This design was run with a modified .lib file in place of the original IHP SG13G2 PDK's. Gate delays, capacitances and power were changed (see the excerpt below), so these are not the results of the original IHP SG13G2. The PDK's .lef, .gds and wire RC files are unchanged.

**config.mk**
```make
export PLATFORM = ihp-sg13g2
export DESIGN_NAME = leb128_enc_i32_flat
export DESIGN_NICKNAME = d
export VERILOG_FILES = /design/src/rtl/leb128_enc_i32_if.sv /design/src/rtl/leb128_enc_i32.sv /design/src/flat_wrapper.sv
export SDC_FILE = /design/constraint.sdc
export NUM_CORES = 1
export LEC_CHECK = 0
export BUFFER_PORTS_ARGS = -buffer_cell sg13g2_buf_2
export CAP_MARGIN = 10
export CORE_MARGIN = 20
export CORE_UTILIZATION = 45
export CTS_BUF_LIST = sg13g2_buf_4
export DETAILED_ROUTE_END_ITERATION = 8
export LIB_FILES = /design/modified/sg13g2_stdcell_typ_1p20V_25C.lib
export PLACE_DENSITY = 0.74
export RECOVER_POWER = 50
export SLEW_MARGIN = 5
export SYNTH_ARGS = -nofsm -noshare
export SYNTH_HDL_FRONTEND = slang
export SYNTH_SLANG_ARGS = --single-unit
export TNS_END_PERCENT = 20
```
**constraint.sdc**
```tcl
create_clock -name clk -period 1.38 [get_ports clk]
set_input_delay 0.069 -clock clk [delete_from_list [all_inputs] [get_ports clk]]
set_output_delay 0.069 -clock clk [all_outputs]
set_load 0.01 [all_outputs]
```
**src/rtl/leb128_enc_i32_if.sv**
```systemverilog
// Byte-stream interface for the LEB128 encoder.
// Input side : in_data[31:0], in_valid, in_ready (value handshake)
// Output side: out_data[7:0], out_valid, out_ready, out_last, out_idx[2:0]
// master = value producer / byte consumer, slave = encoder.
interface leb128_enc_i32_if;
  logic [31:0] in_data;
  logic        in_valid;
  logic        in_ready;
  logic [7:0]  out_data;
  logic        out_valid;
  logic        out_ready;
  logic        out_last;
  logic [2:0]  out_idx;

  modport master (
    output in_data, in_valid, out_ready,
    input  in_ready, out_data, out_valid, out_last, out_idx
  );

  modport slave (
    input  in_data, in_valid, out_ready,
    output in_ready, out_data, out_valid, out_last, out_idx
  );
endinterface

```
**src/rtl/leb128_enc_i32.sv**
```systemverilog
// Serial LEB128 encoder: takes one 32-bit value per transaction and emits its
// LEB128 bytes one per cycle on a valid/ready stream.
// Ports:
//   clk   - clock, rising edge
//   reset - asynchronous active-high reset
//   bus   - leb128_enc_i32_if.slave (value input handshake, byte output stream)
// Parameter SIGNED: 1 = SLEB128 (arithmetic shift, sign-aware end),
//                   0 = ULEB128 (logical shift, zero end).
// Optional macro LEB128_ENC_PAD5_EN: always emit exactly 5 bytes (padded).
module leb128_enc_i32 #(
  parameter bit SIGNED = 1'b1
) (
  input  logic              clk,
  input  logic              reset,
  leb128_enc_i32_if.slave   bus
);

  localparam int unsigned DATA_W = 32;
  localparam int unsigned BYTE_W = 8;
  localparam int unsigned IDX_W  = 3;
  localparam int unsigned LAST_IDX = 4;

  typedef enum logic {
    S_IDLE,
    S_SEND
  } state_e;

  state_e              state_q, state_d;
  logic [DATA_W-1:0]   v_q, v_d;
  logic [IDX_W-1:0]    idx_q, idx_d;

  logic [DATA_W-1:0]   r_c;
  logic                done_c;

  // Remaining value after the current 7-bit group is consumed.
  assign r_c = SIGNED ? $unsigned($signed(v_q) >>> 7) : (v_q >> 7);

  // Last byte: padded mode stops at a fixed index, otherwise once the
  // remainder is pure sign/zero extension of the emitted payload.
`ifdef LEB128_ENC_PAD5_EN
  assign done_c = (idx_q == IDX_W'(LAST_IDX));
`else
  always_comb begin
    if (SIGNED) begin
      done_c = ((r_c == '0) && !v_q[6]) || ((r_c == '1) && v_q[6]);
    end else begin
      done_c = (r_c == '0);
    end
  end
`endif

  // State register.
  always_ff @(posedge clk or posedge reset) begin
    if (reset) begin
      state_q <= S_IDLE;
      v_q     <= '0;
      idx_q   <= '0;
    end else begin
      state_q <= state_d;
      v_q     <= v_d;
      idx_q   <= idx_d;
    end
  end

  // Next state and stream outputs; outputs are a direct function of V/idx.
  always_comb begin
    state_d       = state_q;
    v_d           = v_q;
    idx_d         = idx_q;
    bus.in_ready  = 1'b0;
    bus.out_valid = 1'b0;
    bus.out_data  = '0;
    bus.out_last  = 1'b0;
    bus.out_idx   = '0;

    unique case (state_q)
      S_IDLE: begin
        bus.in_ready = 1'b1;
        if (bus.in_valid) begin
          v_d     = bus.in_data;
          idx_d   = '0;
          state_d = S_SEND;
        end
      end
      S_SEND: begin
        bus.out_valid = 1'b1;
        bus.out_data  = BYTE_W'({~done_c, v_q[6:0]});
        bus.out_last  = done_c;
        bus.out_idx   = idx_q;
        // Without out_ready everything holds, so the byte stays stable.
        if (bus.out_ready) begin
          if (done_c) begin
            state_d = S_IDLE;
          end else begin
            v_d   = r_c;
            idx_d = idx_q + IDX_W'(1);
          end
        end
      end
      default: state_d = S_IDLE;
    endcase
  end

endmodule

```
**src/flat_wrapper.sv**
```systemverilog
// flat-port wrapper written by rule: the top's interface ports become plain ports
module leb128_enc_i32_flat 
#(
  parameter bit SIGNED = 1'b1
)
  (clk, reset, bus_in_data, bus_in_valid, bus_out_ready, bus_in_ready, bus_out_data, bus_out_valid, bus_out_last, bus_out_idx);
  leb128_enc_i32_if bus_i ();
  input  logic clk;
  input  logic reset;
  input wire logic [$bits(bus_i.in_data)-1:0] bus_in_data;
  input wire logic [$bits(bus_i.in_valid)-1:0] bus_in_valid;
  input wire logic [$bits(bus_i.out_ready)-1:0] bus_out_ready;
  output wire logic [$bits(bus_i.in_ready)-1:0] bus_in_ready;
  output wire logic [$bits(bus_i.out_data)-1:0] bus_out_data;
  output wire logic [$bits(bus_i.out_valid)-1:0] bus_out_valid;
  output wire logic [$bits(bus_i.out_last)-1:0] bus_out_last;
  output wire logic [$bits(bus_i.out_idx)-1:0] bus_out_idx;
  assign bus_i.in_data = bus_in_data;
  assign bus_i.in_valid = bus_in_valid;
  assign bus_i.out_ready = bus_out_ready;
  assign bus_in_ready = bus_i.in_ready;
  assign bus_out_data = bus_i.out_data;
  assign bus_out_valid = bus_i.out_valid;
  assign bus_out_last = bus_i.out_last;
  assign bus_out_idx = bus_i.out_idx;
  leb128_enc_i32 #(.SIGNED(SIGNED)) u_core (.clk(clk), .reset(reset), .bus(bus_i));
endmodule
```
**ihp-sg13g2_excerpts/config.mk**
```make
# From ihp-sg13g2/config.mk (excerpt)
# A value set with ?= is a default, which the design's own settings replace.
export DONT_USE_CELLS += \
sg13g2_lgcp_1 \
sg13g2_sighold \
sg13g2_slgcp_1 \
sg13g2_dfrbp_2
export IO_PLACER_V ?= Metal2
export IO_PLACER_H ?= Metal3
export MIN_ROUTING_LAYER    ?= Metal2
export MAX_ROUTING_LAYER    ?= Metal5
```
**ihp-sg13g2_excerpts/tech.lef**
```lef
# From ihp-sg13g2/lef/sg13g2_tech.lef (excerpt)
LAYER Metal1
  TYPE ROUTING ;
  DIRECTION HORIZONTAL ;
  PITCH 0.42 ;
  WIDTH 0.16 ;
END Metal1
LAYER Metal2
  TYPE ROUTING ;
  DIRECTION VERTICAL ;
  PITCH 0.48 ;
  WIDTH 0.20 ;
END Metal2
LAYER Metal3
  TYPE ROUTING ;
  DIRECTION HORIZONTAL ;
  PITCH 0.42 ;
  WIDTH 0.20 ;
END Metal3
LAYER Metal4
  TYPE ROUTING ;
  DIRECTION VERTICAL ;
  PITCH 0.48 ;
  WIDTH 0.20 ;
END Metal4
LAYER Metal5
  TYPE ROUTING ;
  DIRECTION HORIZONTAL ;
  PITCH 0.42 ;
  WIDTH 0.20 ;
END Metal5
# From ihp-sg13g2/lef/sg13g2_stdcell.lef (excerpt)
SITE CoreSite
  CLASS CORE ;
  SIZE 0.48 BY 3.78 ;
END CoreSite
```
**ihp-sg13g2_excerpts/setRC.tcl**
```tcl
# From ihp-sg13g2/setRC.tcl (excerpt)
# Resistance in kohm and capacitance in pF, per um of wire. Final timing uses extracted values instead.
set_layer_rc -layer Metal2 -resistance 2.53519E-03 -capacitance 1.69121E-04
set_layer_rc -layer Metal3 -resistance 1.54329E-03 -capacitance 1.82832E-04
set_layer_rc -layer Metal4 -resistance 6.31424E-04 -capacitance 1.66454E-04
set_layer_rc -layer Metal5 -resistance 6.84051E-04 -capacitance 8.57431E-05
set_wire_rc -signal -resistance 2.07259E-03 -capacitance 1.73072E-04
set_wire_rc -clock -resistance 2.48603E-03 -capacitance 1.44812E-04
```
**ihp-sg13g2_excerpts/modified/cells.lib**
```liberty
/* modified .lib (not the original values) */
/* An excerpt, not the whole library; the values are the modified ones that the flow read. It holds,
   for a selection of cell families, the type with the most total area after synthesis of the first
   run. Some cells of the worst setup path after layout of the first run are included. Some of that
   path's arcs have their delay table, with only the index points near the path's slews and loads.
   Of an arc's conditions, only those that set its delay on the path are kept. The other tables are
   samples, cut to their first index points. Everything else is left out. */
/* /design/modified/sg13g2_stdcell_typ_1p20V_25C.lib (modified) */
library (sg13g2_stdcell_typ_1p20V_25C) {
  delay_model : table_lookup;
  capacitive_load_unit (1,pf);
  leakage_power_unit : "1pW";
  time_unit : "1ns";
  voltage_unit : "1V";
  input_threshold_pct_fall : 50;
  input_threshold_pct_rise : 50;
  nom_voltage : 1.2;
  output_threshold_pct_fall : 50;
  output_threshold_pct_rise : 50;
  slew_lower_threshold_pct_fall : 20;
  slew_lower_threshold_pct_rise : 20;
  slew_upper_threshold_pct_fall : 80;
  slew_upper_threshold_pct_rise : 80;
  power_lut_template (POWER_7x7ds1) {
    variable_1 : input_transition_time;
    variable_2 : total_output_net_capacitance;
  }
  lu_table_template (TIMING_DELAY_7x7ds1) {
    variable_1 : input_net_transition;
    variable_2 : total_output_net_capacitance;
  }
  power_lut_template (passive_POWER_7x1ds1) {
    variable_1 : input_transition_time;
  }
  cell (sg13g2_a21o_1) {
    area : 12.7008;
    cell_leakage_power : 94.9776;
    pin (X) {
      direction : "output";
      function : "((A1*A2)+B1)";
    }
    pin (A1) {
      direction : "input";
      capacitance : 0.00383179;
    }
    pin (A2) {
      direction : "input";
      capacitance : 0.00395835;
    }
    pin (B1) {
      direction : "input";
      capacitance : 0.0037106;
    }
  }
  cell (sg13g2_a221oi_1) {
    area : 14.5152;
    pin (Y) {
      direction : "output";
      function : "!((A1*A2)+(B1*B2)+C1)";
      timing () {
        related_pin : "A1";
        timing_sense : negative_unate;
        timing_type : combinational;
        when : "(A2 * !B1 * !B2 * !C1)";
        cell_fall (TIMING_DELAY_7x7ds1) {
          index_1 ("0.0186, 0.0966, 0.174");
          index_2 ("0.001, 0.0234");
          values ( \
            "0.0569554, 0.168055", \
            "0.0970481, 0.214811", \
            "0.124008, 0.257543" \
          );
        }
      }
    }
    pin (A1) {
      direction : "input";
      capacitance : 0.00418284;
    }
    pin (A2) {
      direction : "input";
      capacitance : 0.00423348;
    }
    pin (B1) {
      direction : "input";
      capacitance : 0.00412359;
    }
    pin (B2) {
      direction : "input";
      capacitance : 0.00425903;
    }
    pin (C1) {
      direction : "input";
      capacitance : 0.00402682;
    }
  }
  cell (sg13g2_and2_1) {
    area : 9.072;
    cell_leakage_power : 126.601;
    pin (X) {
      direction : "output";
      function : "(A*B)";
      timing () {
        related_pin : "A";
        timing_sense : positive_unate;
        timing_type : combinational;
        cell_rise (TIMING_DELAY_7x7ds1) {
          index_1 ("0.0186, 0.0966");
          index_2 ("0.001, 0.0234, 0.039");
          values ( \
            "0.0477342, 0.097259, 0.128725", \
            "0.0709108, 0.121136, 0.152548" \
          );
        }
      }
      internal_power () {
        related_pin : "B";
        rise_power (POWER_7x7ds1) {
          index_1 ("0.0186, 0.0966, 0.174");
          index_2 ("0.001, 0.0234, 0.039");
          values ( \
            "0.00810521, 0.00852266, 0.0085251", \
            "0.00784949, 0.00822319, 0.00832311", \
            "0.00780291, 0.00811442, 0.00815047" \
          );
        }
      }
    }
    pin (A) {
      direction : "input";
      capacitance : 0.00373756;
    }
    pin (B) {
      direction : "input";
      capacitance : 0.0037281;
    }
  }
  cell (sg13g2_buf_2) {
    area : 9.072;
    pin (X) {
      direction : "output";
      function : "A";
      timing () {
        related_pin : "A";
        timing_sense : positive_unate;
        timing_type : combinational;
        cell_rise (TIMING_DELAY_7x7ds1) {
          index_1 ("0.0966, 0.174");
          index_2 ("0.001, 0.0468, 0.078, 0.1296");
          values ( \
            "0.0701313, 0.123542, 0.15633, 0.210256", \
            "0.0882998, 0.142822, 0.17566, 0.229652" \
          );
        }
      }
    }
    pin (A) {
      direction : "input";
      capacitance : 0.00322169;
    }
  }
  cell (sg13g2_buf_8) {
    area : 23.5872;
    cell_leakage_power : 457.175;
    pin (X) {
      direction : "output";
      function : "A";
    }
    pin (A) {
      direction : "input";
      capacitance : 0.0105359;
    }
  }
  cell (sg13g2_dfrbpq_1) {
    area : 48.9888;
    cell_leakage_power : 250.153;
    pin (Q) {
      direction : "output";
      function : "IQ";
      timing () {
        related_pin : "CLK";
        timing_sense : non_unate;
        timing_type : rising_edge;
        cell_rise (TIMING_DELAY_7x7ds1) {
          index_1 ("0.0186, 0.0966");
          index_2 ("0.0234, 0.039, 0.0648");
          values ( \
            "0.214909, 0.256926, 0.32664", \
            "0.251911, 0.29404, 0.363407" \
          );
        }
      }
    }
    pin (CLK) {
      direction : "input";
      capacitance : 0.00288047;
      internal_power () {
        rise_power (passive_POWER_7x1ds1) {
          index_1 ("0.0186, 0.0966");
          values ( \
            "0.00706995, 0.00682272" \
          );
        }
      }
    }
    pin (D) {
      direction : "input";
      capacitance : 0.0014764;
    }
    pin (RESET_B) {
      direction : "input";
      capacitance : 0.00529013;
    }
    ff (IQ,IQN) {
      clear : "RESET_B'";
      clocked_on : "CLK";
      next_state : "D";
    }
  }
  cell (sg13g2_inv_1) {
    area : 5.4432;
    cell_leakage_power : 42.8422;
    pin (Y) {
      direction : "output";
      function : "!(A)";
      timing () {
        related_pin : "A";
        timing_sense : negative_unate;
        timing_type : combinational;
        cell_rise (TIMING_DELAY_7x7ds1) {
          index_1 ("0.0186, 0.0966");
          index_2 ("0.001, 0.0234, 0.039");
          values ( \
            "0.013984, 0.0577299, 0.0871332", \
            "0.0270867, 0.0866177, 0.117193" \
          );
        }
      }
    }
    pin (A) {
      direction : "input";
      capacitance : 0.00306817;
    }
  }
  cell (sg13g2_mux2_1) {
    area : 18.144;
    cell_leakage_power : 219.242;
    pin (X) {
      direction : "output";
      function : "(!S*A0)+(S*A1)";
      timing () {
        related_pin : "S";
        timing_sense : negative_unate;
        timing_type : combinational;
        when : "(A0 * !A1)";
        cell_fall (TIMING_DELAY_7x7ds1) {
          index_1 ("0.0966, 0.174");
          index_2 ("0.001, 0.0234");
          values ( \
            "0.149633, 0.207057", \
            "0.168141, 0.225463" \
          );
        }
      }
      internal_power () {
        related_pin : "S";
        rise_power (POWER_7x7ds1) {
          index_1 ("0.0186, 0.0966");
          index_2 ("0.001, 0.0234, 0.039");
          values ( \
            "0.00481069, 0.00501241, 0.00502698", \
            "0.00476228, 0.00495377, 0.00498472" \
          );
        }
      }
    }
    pin (A0) {
      direction : "input";
      capacitance : 0.00394838;
    }
    pin (A1) {
      direction : "input";
      capacitance : 0.00409615;
    }
    pin (S) {
      direction : "input";
      capacitance : 0.00717144;
    }
  }
  cell (sg13g2_nand4_1) {
    area : 10.8864;
    cell_leakage_power : 79.6675;
    pin (Y) {
      direction : "output";
      function : "!(A*B*C*D)";
      timing () {
        related_pin : "C";
        timing_sense : negative_unate;
        timing_type : combinational;
        cell_fall (TIMING_DELAY_7x7ds1) {
          index_1 ("0.0186, 0.0966, 0.174");
          index_2 ("0.001, 0.0234, 0.039");
          values ( \
            "0.0863168, 0.280254, 0.413787", \
            "0.114276, 0.312941, 0.446928", \
            "0.133812, 0.341355, 0.476099" \
          );
        }
      }
    }
    pin (A) {
      direction : "input";
      capacitance : 0.00381847;
    }
    pin (B) {
      direction : "input";
      capacitance : 0.00400375;
    }
    pin (C) {
      direction : "input";
      capacitance : 0.00402866;
    }
    pin (D) {
      direction : "input";
      capacitance : 0.00398912;
    }
  }
  cell (sg13g2_nor2_2) {
    area : 10.8864;
    pin (Y) {
      direction : "output";
      function : "!(A+B)";
      timing () {
        related_pin : "B";
        timing_sense : negative_unate;
        timing_type : combinational;
        cell_rise (TIMING_DELAY_7x7ds1) {
          index_1 ("0.0186, 0.0966, 0.174");
          index_2 ("0.0234, 0.039");
          values ( \
            "0.0715084, 0.104382", \
            "0.0959342, 0.129546", \
            "0.116361, 0.152946" \
          );
        }
      }
    }
    pin (A) {
      direction : "input";
      capacitance : 0.00649972;
    }
    pin (B) {
      direction : "input";
      capacitance : 0.00627684;
    }
  }
  cell (sg13g2_nor4_1) {
    area : 10.8864;
    cell_leakage_power : 86.7928;
    pin (Y) {
      direction : "output";
      function : "!(A+B+C+D)";
    }
    pin (A) {
      direction : "input";
      capacitance : 0.00334516;
    }
    pin (B) {
      direction : "input";
      capacitance : 0.00336336;
    }
    pin (C) {
      direction : "input";
      capacitance : 0.00332901;
    }
    pin (D) {
      direction : "input";
      capacitance : 0.0031725;
    }
  }
  cell (sg13g2_nor4_2) {
    area : 21.7728;
    pin (Y) {
      direction : "output";
      function : "!(A+B+C+D)";
      timing () {
        related_pin : "C";
        timing_sense : negative_unate;
        timing_type : combinational;
        cell_rise (TIMING_DELAY_7x7ds1) {
          index_1 ("0.0966, 0.174, 0.3294");
          index_2 ("0.001, 0.0468");
          values ( \
            "0.0829188, 0.282693", \
            "0.0943776, 0.30018", \
            "0.110813, 0.335614" \
          );
        }
      }
    }
    pin (A) {
      direction : "input";
      capacitance : 0.00644995;
    }
    pin (B) {
      direction : "input";
      capacitance : 0.00640322;
    }
    pin (C) {
      direction : "input";
      capacitance : 0.00635271;
    }
    pin (D) {
      direction : "input";
      capacitance : 0.00619805;
    }
  }
  cell (sg13g2_o21ai_1) {
    area : 9.072;
    cell_leakage_power : 94.98;
    pin (Y) {
      direction : "output";
      function : "!((A1+A2)*B1)";
      timing () {
        related_pin : "A1";
        timing_sense : negative_unate;
        timing_type : combinational;
        cell_rise (TIMING_DELAY_7x7ds1) {
          index_1 ("0.0186, 0.0966");
          index_2 ("0.001, 0.0234, 0.039");
          values ( \
            "0.0447838, 0.14983, 0.221759", \
            "0.0638834, 0.171541, 0.24366" \
          );
        }
      }
    }
    pin (A1) {
      direction : "input";
      capacitance : 0.00337155;
    }
    pin (A2) {
      direction : "input";
      capacitance : 0.0033406;
    }
    pin (B1) {
      direction : "input";
      capacitance : 0.00320963;
    }
  }
  cell (sg13g2_xnor2_1) {
    area : 14.5152;
    cell_leakage_power : 165.552;
    pin (Y) {
      direction : "output";
      function : "!(A^B)";
      timing () {
        related_pin : "A";
        timing_sense : non_unate;
        timing_type : combinational;
        cell_rise (TIMING_DELAY_7x7ds1) {
          index_1 ("0.0186, 0.0966, 0.174");
          index_2 ("0.001, 0.0234, 0.039");
          values ( \
            "0.0533082, 0.182687, 0.27082", \
            "0.080299, 0.214211, 0.302701", \
            "0.0970663, 0.24144, 0.330694" \
          );
        }
      }
    }
    pin (A) {
      direction : "input";
      capacitance : 0.00652128;
    }
    pin (B) {
      direction : "input";
      capacitance : 0.00590244;
    }
  }
}
```
# results with the modified .lib
=== Use of the excerpt's cells after synthesis of the first run ===
{| class="wikitable"
|+ Cells by type
! cell !! number !! area of all instances (µm²)
|-
| dfrbpq_1 || 36 || 1763.6
|-
| mux2_1 || 54 || 979.8
|-
| and2_1 || 13 || 117.9
|-
| o21ai_1 || 8 || 72.6
|-
| buf_8 || 3 || 70.8
|-
| nand4_1 || 6 || 65.3
|-
| nor4_1 || 6 || 65.3
|-
| inv_1 || 11 || 59.9
|-
| a21o_1 || 3 || 38.1
|-
| xnor2_1 || 2 || 29.0
|-
| nor4_2 || 1 || 21.8
|-
| a221oi_1 || 1 || 14.5
|-
| nor2_2 || 1 || 10.9
|-
| types not in the excerpt (11) || 21 || 226.8
|-
| total || 166 || 3536.2
|}

=== Cell delays on the worst setup path of the routed design of the first run ===
With extracted wires. A load is pins plus wire; the timer also models wire resistance, so a delay can differ from the table's value at that load.

* Kind: register -> register
* Clock arrival at the launching flip-flop: 0.1631 ns

{| class="wikitable"
|+ Arcs
! cell !! pins !! edges !! wire delay to the input (ns) !! input transition (ns) !! fanout !! load (pF) !! arc delay (ns)
|-
| dfrbpq_1 || CLK -> Q || rise -> rise || 0.0000 || 0.0278 || 4 || 0.0291 || 0.2343
|-
| nand4_1 || C -> Y || rise -> fall || 0.0005 || 0.1198 || 1 || 0.0073 || 0.1768
|-
| nor4_2 || C -> Y || fall -> rise || 0.0001 || 0.1320 || 2 || 0.0107 || 0.1309
|-
| a221oi_1 || A1 -> Y || rise -> fall || 0.0002 || 0.1149 || 2 || 0.0102 || 0.1535
|-
| nor2_2 || B -> Y || fall -> rise || 0.0001 || 0.1266 || 6 || 0.0364 || 0.1327
|-
| buf_2 || A -> X || rise -> rise || 0.0003 || 0.1238 || 8 || 0.0711 || 0.1548
|-
| mux2_1 || S -> X || rise -> fall || 0.0012 || 0.1131 || 1 || 0.0032 || 0.1592
|}

* Arrival time: 1.3076 ns
* Required time: 1.4316 ns
* Setup slack: 0.1240 ns

# results with the modified .lib
==> results of run 1 <==
## cells in the mapped netlist
| cell | n |
|---|---|
| mux2_1 | 54 |
| dfrbpq_1 | 36 |
| and2_1 | 13 |
| inv_1 | 11 |
| o21ai_1 | 8 |
| nand4_1 | 6 |
| nor4_1 | 6 |
| nor2_1 | 5 |
| nand2_1 | 4 |
| a21o_1 | 3 |
| buf_8 | 3 |
| buf_4 | 2 |
| dlygate4sd2_1 | 2 |
| mux2_2 | 2 |
| xnor2_1 | 2 |
| a221oi_1 | 1 |
| a22oi_1 | 1 |
| and3_1 | 1 |
| and4_1 | 1 |
| buf_1 | 1 |
| nand3_1 | 1 |
| nor2_2 | 1 |
| nor3_1 | 1 |
| nor4_2 | 1 |
## through the flow
step	setup slack (ns)	util	power, mW
after floorplan	0.171	-	1.40
after global placement	0.144	0.542	1.57
after detailed placement	0.129	0.542	1.58
after CTS	0.130	0.563	2.08
after global routing	0.0369	0.562	2.16
final	0.124	0.562	2.05
## power breakdown
part / internal [mW] / total, mW / switching (mW)
sequential: 1.06 / 1.18 / 0.126
combinational: 0.194 / 0.371 / 0.177
clock: 0.254 / 0.500 / 0.246
## logic make-up (layout without fill, tap and decap cells)
kind of cell | Yosys count | after routing | share of synthesized area
AND/OR/NAND/NOR | 40 | 40 | 0.111
AO/OA/AOI/OAI | 13 | 13 | 0.0385
flip-flops | 36 | 36 | 0.499
buffers and inverters | 19 | 91 | 0.0554
multiplexers | 56 | 56 | 0.288
XOR/XNOR | 2 | 2 | 0.00821
## state kept, by name (all words and copies together) (netlist names)
name            flops
u_core.idx_q        3
u_core.state_q      1
u_core.v_q         32
## per-layer routing
metal	share of wire	GRT usage	wire [µm]	vias to the layer above
Metal1	-	-	-	763
Metal2	0.56	0.142	3580	648
Metal3	0.43	0.0848	2780	13
Metal4	0.0045	0	29	2
Metal5	0.0016	0	10	-
## cells in the final DEF, fill, tap and decap left out
cell,instances
mux2_1,54
buf_2,47
dfrbpq_1,36
buf_1,20
inv_1,15
and2_1,13
buf_4,9
o21ai_1,8
nand4_1,6
nor4_1,6
nor2_1,5
nand2_1,4
a21o_1,3
mux2_2,2
xnor2_1,2
nor4_2,1
nor3_1,1
and4_1,1
and3_1,1
a221oi_1,1
nor2_2,1
nand3_1,1
a22oi_1,1
## layout make-up
| cell class | count | area share |
|---|---|---|
| multi-input combinational | 111 | 0.382 |
| sequential | 36 | 0.428 |
| clock buffer | 9 | 0.0317 |
| clock inverter | 4 | 0.00528 |
| timing repair buffer | 67 | 0.139 |
| inverter | 11 | 0.0145 |
## worst max-delay path by stage
stage	from	to	slack [ns]	depth (start not counted)
4_1_cts	u_core.v_q[18]$_DFFE_PP0P_	u_core.v_q[18]$_DFFE_PP0P_	0.13	6
5_1_grt	u_core.v_q[21]$_DFFE_PP0P_	u_core.v_q[0]$_DFFE_PP0P_	0.04	6
3_3_place_gp	u_core.v_q[22]$_DFFE_PP0P_	u_core.v_q[18]$_DFFE_PP0P_	0.14	6
2_1_floorplan	u_core.v_q[22]$_DFFE_PP0P_	u_core.v_q[10]$_DFFE_PP0P_	0.17	6
6_report	u_core.v_q[18]$_DFFE_PP0P_	u_core.v_q[18]$_DFFE_PP0P_	0.12	6
3_5_place_dp	u_core.v_q[18]$_DFFE_PP0P_	u_core.v_q[6]$_DFFE_PP0P_	0.13	6
## critical path, cell delays in order, from the launching register on
cell and delay [ns]:
dfrbpq_1 0.23, nand4_1 0.18, nor4_2 0.13, a221oi_1 0.15, nor2_2 0.13, buf_2 0.15, mux2_1 0.16
==> results by group, run 1 <==
Detailed routing
  – DRT antenna net count: 0
  – Routed WL: 6400 µm
  – 1st-iter DRT viols: 84
  – Drt via density: 5.99
  – WL per Instance: 26.9 µm
  – DR vias: ~1400
  – # DRC: 0
  – Drt pass-1 iters: 4

Finish
  – N_diodes: 0
  – Layout cell share with drive strength beyond 1: 0.252
  – Total Nets Final: 272
  – Register area: 1760 µm²
  – Design area: between 4000 and 5000 µm²
  – Layout area overhead: 16.6%
  – Fill count: 399
  – Non-filler cells in the finished layout: 238
  – Area occupied by multi-input gates: 1580 µm²

Pwr
  – Leak: 154 nW
  – Maximum VDD drop: between 2000 and 2500 µV
  – Cell Pwr Density: between 400 and 500 nW/µm²

STA
  – Slew Limit Fails: 0
  – Max-fanout violation count: 0
  – Final count of negative-setup-slack endpoints: 0
  – Max Fclk: 796 MHz
  – Worst hold margin: 0.0733 ns
  – Final Cycle Share: 0.910
  – Clock skew: 0.00345 ns
  – Min cycle time layout: 1.26 ns
  – Slew @ Worst Pin: 0.223 ns
  – Setup TNS Final: 0 ns
  – RSZ-0062 raised after global routing: no
  – Slew margin rel.: 0.911
  – Final Hold Fails: 0

CTS
  – Clock root cell: buf_4
  – Sink Count: 36
  – CTS clk-pin slew, worst paths: 0.03 ns
  – H-tree levels: 3
  – CTS Buf Count: 9
  – Post-cts sizing count: 0
  – Hold_buf cts: 0
  – CTS tree: done
  – Clock latency on the worst-skew pair: 0.17 ns
  – Postcts setup bufs: 0
  – Clock Tree Buf Depth: 2

Global routing
  – Total grt overflow: 0
  – First-pass GRT wire length: 9740 µm
  – GRT Total Usage: 0.0550
  – Initial antenna violation count: 0
  – Vias in the first global route: 1500
  – Largest net degree at the start of global routing: 9

Synth
  – Largest cells by area after synthesis: dfrbpq_1 50%, mux2_1 28%, and2_1 3.3%
  – Area of the mapped netlist: between 3000 and 4000 µm²
  – Netlist cell types: 24
  – Warnings, synthesis: 1
  – Syn nets: 202
  – Synth area leader: dfrbpq_1
  – Mean Syn Cell Area: 21.3 µm²
  – Top cell type's share of synthesized area: 0.499
  – Post-synthesis sequential area ratio: 0.499
  – #FFs+latches synth: 36
  – Mapped Cells: 166

Run
  – Max-cap violations: 0

Worst setup path
  – Worst Path Max Fanout: 8
  – Kind of critical path: flip-flop to flip-flop
  – Reg2reg end: u_core.v_q[18]$_DFFE_PP0P_
  – Crit path arrival time: 1.31 ns
  – Reg2reg start: u_core.v_q[18]$_DFFE_PP0P_
  – R2R cell count: 6
  – Nature of the critical path endpoint: flip-flop
  – R2R setup slack: ~0.12 ns
  – CP Data Required Time: roughly 1.4 ns
  – Crit path launch type: flip-flop

Die
  – Initial Util: 0.481
  – Rows: 22
  – Ports: 50
  – Core footprint: 7340 µm²
  – Chip height: between 100 and 150 µm
  – Tap Count: 0
  – Die W: 129 µm
  – Die area: 16500 µm²

Place
  – Dpl cell area: 3980 µm²
  – I/O Buffers: 49
  – Global placement routability congestion: 0.516
  – Placed cells: about 230
  – Detailed placement HPWL: 5190 µm

Min path
  – Worst Hold Endpoint: u_core.v_q[31]$_DFFE_PP0P_
  – Hold_sp: bus_in_data[31]
  – HP Class: input port to flip-flop
  – Hold Path Cell Cnt: 2

Status
  – Status: finished, final reports clean
Power figures use the tool's default switching activity.
==> run 2: changes to the inputs <==
Settings changed: CORE_MARGIN 20 to 18, RECOVER_POWER 50 to 100.
# results with the modified .lib
==> run 2 against run 1 <==
- routed wire length fell by 1.1%
- sequential share of layout area down 0.18 points
- final area increased by 0.53%
- clock-buffer cell count is the same
- combinational power fell by 2%
- critical path depth unchanged
- register-to-register slack worse by 0.02 ns
- largest cell class unchanged
- largest power group unchanged
- highest routed layer unchanged
==> results by group, run 2 (same netlist as run 1, synthesis figures left out) <==
Detailed routing
  – Drt pass-1 iters: 4 (unchanged)
  – WL per Instance: 26.4 µm (-1.9%)
  – DRT antenna net count: 0 (unchanged)
  – 1st-iter DRT viols: 68 (-19%)
  – DR vias: 1403 (-1.6%)
  – # DRC: 0 (unchanged)
  – Routed WL: 6330 µm (-1.1%)
  – Drt via density: 5.85 (-2.4%)

Finish
  – Layout cell share with drive strength beyond 1: 0.221 (-0.0313)
  – Layout area overhead: 17.2%
  – Final Core Density: 0.540 (-0.0216)
  – Total Nets Final: 274 (+0.74%)
  – Largest reg by FF count: u_core.v_q
  – Biggest regs: u_core.v_q: 32 flops, u_core.idx_q: 3 flops, u_core.state_q: 1 flops
  – Max reg flops: 32 (unchanged)
  – N_diodes: 0 (unchanged)
  – Most common cell after layout, fill and taps aside: mux2_1
  – Most frequent cells in the layout: 54 x mux2_1, 37 x buf_2, 35 x dfrbpq_1

Worst setup path
  – Crit path arrival time: 1.33 ns (+0.02 ns)
  – CP Data Required Time: 1.44 ns (about the same)
  – Family with the most delay on the worst path: simple AND/OR/NAND/NOR gates
  – Worst Path Max Fanout: 7 (-1)
  – Nature of the critical path endpoint: flip-flop
  – Kind of critical path: flip-flop to flip-flop
  – Crit path launch type: flip-flop
  – CP Cell Sequence: nand4_1 -> nor3_1 -> a221oi_1 -> nor2_2 -> buf_1 -> mux2_1
  – WP buf/inv: 1 (unchanged)
  – Critical-path top delay cell: dfrbpq_1
  – Critical Path Max Stage Delay: 0.22 ns (about the same)

CTS
  – CTS tree: done
  – Hold_buf cts: 0 (unchanged)
  – Clock Tree Buf Depth: 2 (unchanged)
  – Postcts setup bufs: 0 (unchanged)
  – H-tree levels: 3 (unchanged)
  – CTS clk-pin slew, worst paths: 0.03 ns (about the same)
  – CTS Buf Count: 9 (unchanged)
  – Clock latency on the worst-skew pair: 0.17 ns (about the same)
  – Clock root cell: buf_4
  – Sink Count: 36 (unchanged)

Die
  – Rows: 23 (+4.5%)
  – Chip height: 125 µm (-3.1%)
  – Die area: 15500 µm² (-6.1%)
  – Die W: 125 µm (-3.1%)
  – Tap Count: 0 (unchanged)
  – Initial Util: 0.461 (-0.0209)
  – Core footprint: 7680 µm² (+4.5%)
  – Ports: 50 (unchanged)

STA
  – Slew margin rel.: 0.908 (-0.00346)
  – Setup TNS Final: 0 ns (unchanged)
  – Min cycle time layout: 1.28 ns (+0.0209 ns)
  – Slew @ Worst Pin: 0.231 ns (+0.00868 ns)
  – Max-fanout violation count: 0 (unchanged)
  – Max Fclk: 783 MHz (-1.6%)
  – RSZ-0062 raised after global routing: no
  – Slew Limit Fails: 0 (unchanged)
  – Final Cycle Share: 0.925 (+0.0151)
  – Final Hold Fails: 0 (unchanged)
  – Final count of negative-setup-slack endpoints: 0 (unchanged)
  – Clock skew: 0.00501 ns (+0.00156 ns)

Global routing
  – Initial antenna violation count: 0 (unchanged)
  – Total grt overflow: 0 (unchanged)
  – First-pass GRT wire length: 10100 µm (+4.1%)
  – GRT Total Usage: 0.0593 (+0.00434)
  – Vias in the first global route: 1541 (+2.7%)
  – Largest net degree at the start of global routing: 9 (unchanged)

Pwr
  – Cell Pwr Density: 498 nW/µm² (about the same)
  – Maximum VDD drop: 3400 µV (+60%)
  – Leak: 167 nW (+8.7%)

Place
  – Detailed placement HPWL: 5070 µm (-2.2%)
  – Global placement routability congestion: 0.515 (about the same)
  – I/O Buffers: 49 (unchanged)

Min path
  – HP Class: input port to async pin

Run
  – Max-cap violations: 0 (unchanged)

Status
  – Status: finished, final reports clean
## run 2: changes by cell type in the layout (fill, tap and decap cells not counted), sizes merged
cell / change
buf: +2
## run 2: path summary, 6_finish.rpt
path	slack, ns	end	from	cells past startpoint
max	0.10	u_core.v_q[26]$_DFFE_PP0P_	u_core.v_q[9]$_DFFE_PP0P_	6
min	0.07	u_core.v_q[31]$_DFFE_PP0P_	reset	2
max reg2reg	0.10	u_core.v_q[26]$_DFFE_PP0P_	u_core.v_q[9]$_DFFE_PP0P_	6
min reg2reg	0.29	u_core.idx_q[1]$_DFFE_PP0P_	u_core.idx_q[1]$_DFFE_PP0P_	2
max in group asynchronous	0.90	u_core.v_q[6]$_DFFE_PP0P_	reset	4
min in group clk	0.07	u_core.v_q[31]$_DFFE_PP0P_	bus_in_data[31]	2
## run 2: cell type report
| class | count | area [µm²] |
|---|---|---|
| clock inverters | 4 | 21.8 |
| inverters | 11 | 59.9 |
| flip-flops and latches | 36 | 1770 |
| clock buffers | 9 | 131 |
| repair buffers | 69 | 591 |
| fillers | 422 | 3530 |
| multi-input cells | 111 | 1580 |
## run 2: what timing repair did
action,in CTS,in global routing
setup endpoints to repair,0,10
gates resized for setup,0,2
endpoints found under the hold margin,0,0
## run 2: metrics by stage
stage          hold slack, ns  worst slack (ns)  instances  power [mW]  cell area (µm²)
3_5_place_dp            0.239            0.0990        227        1.58             4020
6_report               0.0680             0.103        240        2.07             4150
2_1_floorplan           0.186             0.171        166        1.40             3540
3_3_place_gp            0.239             0.114        227        1.57             4020
4_1_cts                0.0641            0.0912        240        2.10             4170
5_1_grt                0.0594           0.00116        240        2.19             4150
## run 2: layer usage
metal   share of wire  global-route usage  wire length, µm  vias up
Metal1              -                   -                -      769
Metal2           0.54               0.154             3450      601
Metal3           0.44              0.0916             2770       31
Metal4          0.014                   0               91        2
Metal5         0.0021                   0               13        -
## run 2: where the power goes
part,total (mW),switching (mW),internal (mW)
sequential,1.18,0.123,1.06
combinational,0.365,0.175,0.190
clock,0.520,0.266,0.254
total,2.07,0.564,1.50
==> run 3: changes to the inputs <==
Settings changed: MAX_ROUTING_LAYER from default to Metal4.
# results with the modified .lib
==> run 3 against run 2 <==
- register-to-register slack hardly changed
- worst hold slack got worse by 0.0021 ns
- clock skew up 0.0010 ns
- critical endpoint unchanged
- highest routed layer is now Metal4
==> results by group, run 3 (same netlist as run 1, synthesis figures left out) <==
CTS
  – CTS tree: done
  – CTS Buf Count: 9 (unchanged)
  – Clock Tree Buf Depth: 2 (unchanged)
  – CTS clk-pin slew, worst paths: 0.03 ns (about the same)
  – Clock root cell: buf_4
  – Sink Count: 36 (unchanged)
  – H-tree levels: 3 (unchanged)
  – Clock latency on the worst-skew pair: 0.17 ns (about the same)

Die
  – Initial Util: 0.461 (unchanged)
  – Die area: 15500 µm² (unchanged)
  – Core footprint: 7680 µm² (unchanged)
  – Ports: 50 (unchanged)
  – Chip height: 125 µm (unchanged)
  – Die W: 125 µm (unchanged)
  – Rows: 23 (unchanged)
  – Tap Count: 0 (unchanged)

Pwr
  – Pwr Total: 2.07 mW (+0.13%)
  – Maximum VDD drop: 3400 µV (+0.12%)
  – Leak: 167 nW (unchanged)
  – Cell Pwr Density: 499 nW/µm² (+0.13%)

Worst setup path
  – Worst Path Max Fanout: 7 (unchanged)
  – WP buf/inv: 1 (unchanged)
  – Crit path launch type: flip-flop
  – CP Cell Sequence: nand4_1 -> nor4_2 -> a221oi_1 -> nor2_2 -> buf_1 -> mux2_1
  – Critical Path Max Stage Delay: 0.21 ns (about the same)
  – Critical-path top delay cell: dfrbpq_1
  – CP Data Required Time: 1.44 ns (about the same)
  – Crit path depth: 6 (unchanged)
  – Family with the most delay on the worst path: simple AND/OR/NAND/NOR gates
  – Kind of critical path: flip-flop to flip-flop
  – R2R cell count: 6 (unchanged)
  – R2R setup slack: 0.1 ns (about the same)
  – Crit path arrival time: 1.34 ns (about the same)
  – Nature of the critical path endpoint: flip-flop

Global routing
  – First-pass GRT wire length: 10200 µm (+0.35%)
  – Largest net degree at the start of global routing: 9 (unchanged)
  – Vias in the first global route: 1547 (+0.39%)
  – Initial antenna violation count: 0 (unchanged)
  – Total grt overflow: 0 (unchanged)
  – GRT Total Usage: 0.0827 (+0.0234)

STA
  – Slew Limit Fails: 0 (unchanged)
  – RSZ-0062 raised after global routing: no
  – Slew @ Worst Pin: 0.224 ns (-0.00786 ns)
  – Worst hold margin: 0.0660 ns (-0.00206 ns)
  – Max-fanout violation count: 0 (unchanged)
  – Setup TNS Final: 0 ns (unchanged)
  – Final Hold Fails: 0 (unchanged)
  – Slew margin rel.: 0.911 (+0.00314)
  – Final Cycle Share: 0.930 (+0.00508)
  – Max Fclk: 779 MHz (-0.55%)
  – Min cycle time layout: 1.28 ns (+0.00700 ns)
  – Setup ws final: 0.0962 ns (-0.00700 ns)
  – Final count of negative-setup-slack endpoints: 0 (unchanged)
  – Clock skew: 0.00601 ns (+0.000999 ns)

Detailed routing
  – DRT antenna net count: 0 (unchanged)
  – Metal2 Wirelength: 3410 µm (-1.1%)
  – # DRC: 0 (unchanged)
  – WL per Instance: 26.4 µm (+0.27%)
  – Drt pass-1 iters: 4 (unchanged)
  – DR vias: 1412 (+0.64%)
  – Drt via density: 5.88 (+0.64%)
  – 1st-iter DRT viols: 62 (-8.8%)
  – Metal3 WL post-DR: 2840 µm (+2.3%)
  – DR WL Metal4: 95 µm (+4.4%)
  – Routed WL: 6350 µm (+0.27%)

Status
  – Status: finished, final reports clean

Min path
  – HP Class: input port to async pin

Place
  – Setup WS pre-CTS: 0.0990 ns (unchanged)
  – Dpl cell area: 4020 µm² (unchanged)
  – Global placement routability congestion: 0.646 (+25%)
  – Detailed placement HPWL: 5070 µm (unchanged)
  – I/O Buffers: 49 (unchanged)
  – Placed cells: 227 (unchanged)

Finish
  – Most frequent cells in the layout: 54 x mux2_1, 37 x buf_2, 35 x dfrbpq_1
  – Most common cell after layout, fill and taps aside: mux2_1
  – Non-filler cells in the finished layout: 240 (unchanged)
  – Final Core Density: 0.540 (unchanged)
  – Total Nets Final: 274 (unchanged)
  – Biggest regs: u_core.v_q: 32 flops, u_core.idx_q: 3 flops, u_core.state_q: 1 flops
  – Max reg flops: 32 (unchanged)
  – Largest reg by FF count: u_core.v_q
  – Layout area overhead: 17.2% (unchanged)
  – Layout cell share with drive strength beyond 1: 0.221 (unchanged)
  – N_diodes: 0 (unchanged)
  – Design area: 4150 µm² (unchanged)

Run
  – Max-cap violations: 0 (unchanged)
-- run 3: power breakdown --
group,internal (mW),switching [mW],total (mW)
Combinational,0.190,0.175,0.365
Clock,0.254,0.269,0.523
Sequential,1.06,0.123,1.18
Total,1.50,0.566,2.07
-- run 3: final cells by class --
type / instances / area (µm²)
clock buffer: 9 / 131
clock inverter: 4 / 21.8
fill: 422 / 3530
inverter: 11 / 59.9
multi-input combinational: 111 / 1580
sequential: 36 / 1770
timing repair buffer: 69 / 591
-- run 3: path summary, 6_finish.rpt --
path | from | end
worst max register to register | u_core.v_q[21]$_DFFE_PP0P_ | u_core.v_q[26]$_DFFE_PP0P_
max in group asynchronous | reset | u_core.v_q[6]$_DFFE_PP0P_
worst min-delay path | reset | u_core.v_q[31]$_DFFE_PP0P_
worst max-delay path | u_core.v_q[21]$_DFFE_PP0P_ | u_core.v_q[26]$_DFFE_PP0P_
min in group clk | bus_in_data[31] | u_core.v_q[31]$_DFFE_PP0P_
worst min register to register | u_core.idx_q[1]$_DFFE_PP0P_ | u_core.idx_q[1]$_DFFE_PP0P_
-- run 3: layer usage --
metal,up-vias,GRT usage,part of all wire
Metal5,-,-,0
Metal4,0,0,0.015
Metal3,31,0.0907,0.45
Metal2,612,0.155,0.54
Metal1,769,-,-
-- run 3: what timing repair did --
item	CTS	global route
setup endpoints to repair	0	10
hold buffers	0	0
gates resized for setup	0	2
setup buffers	0	0
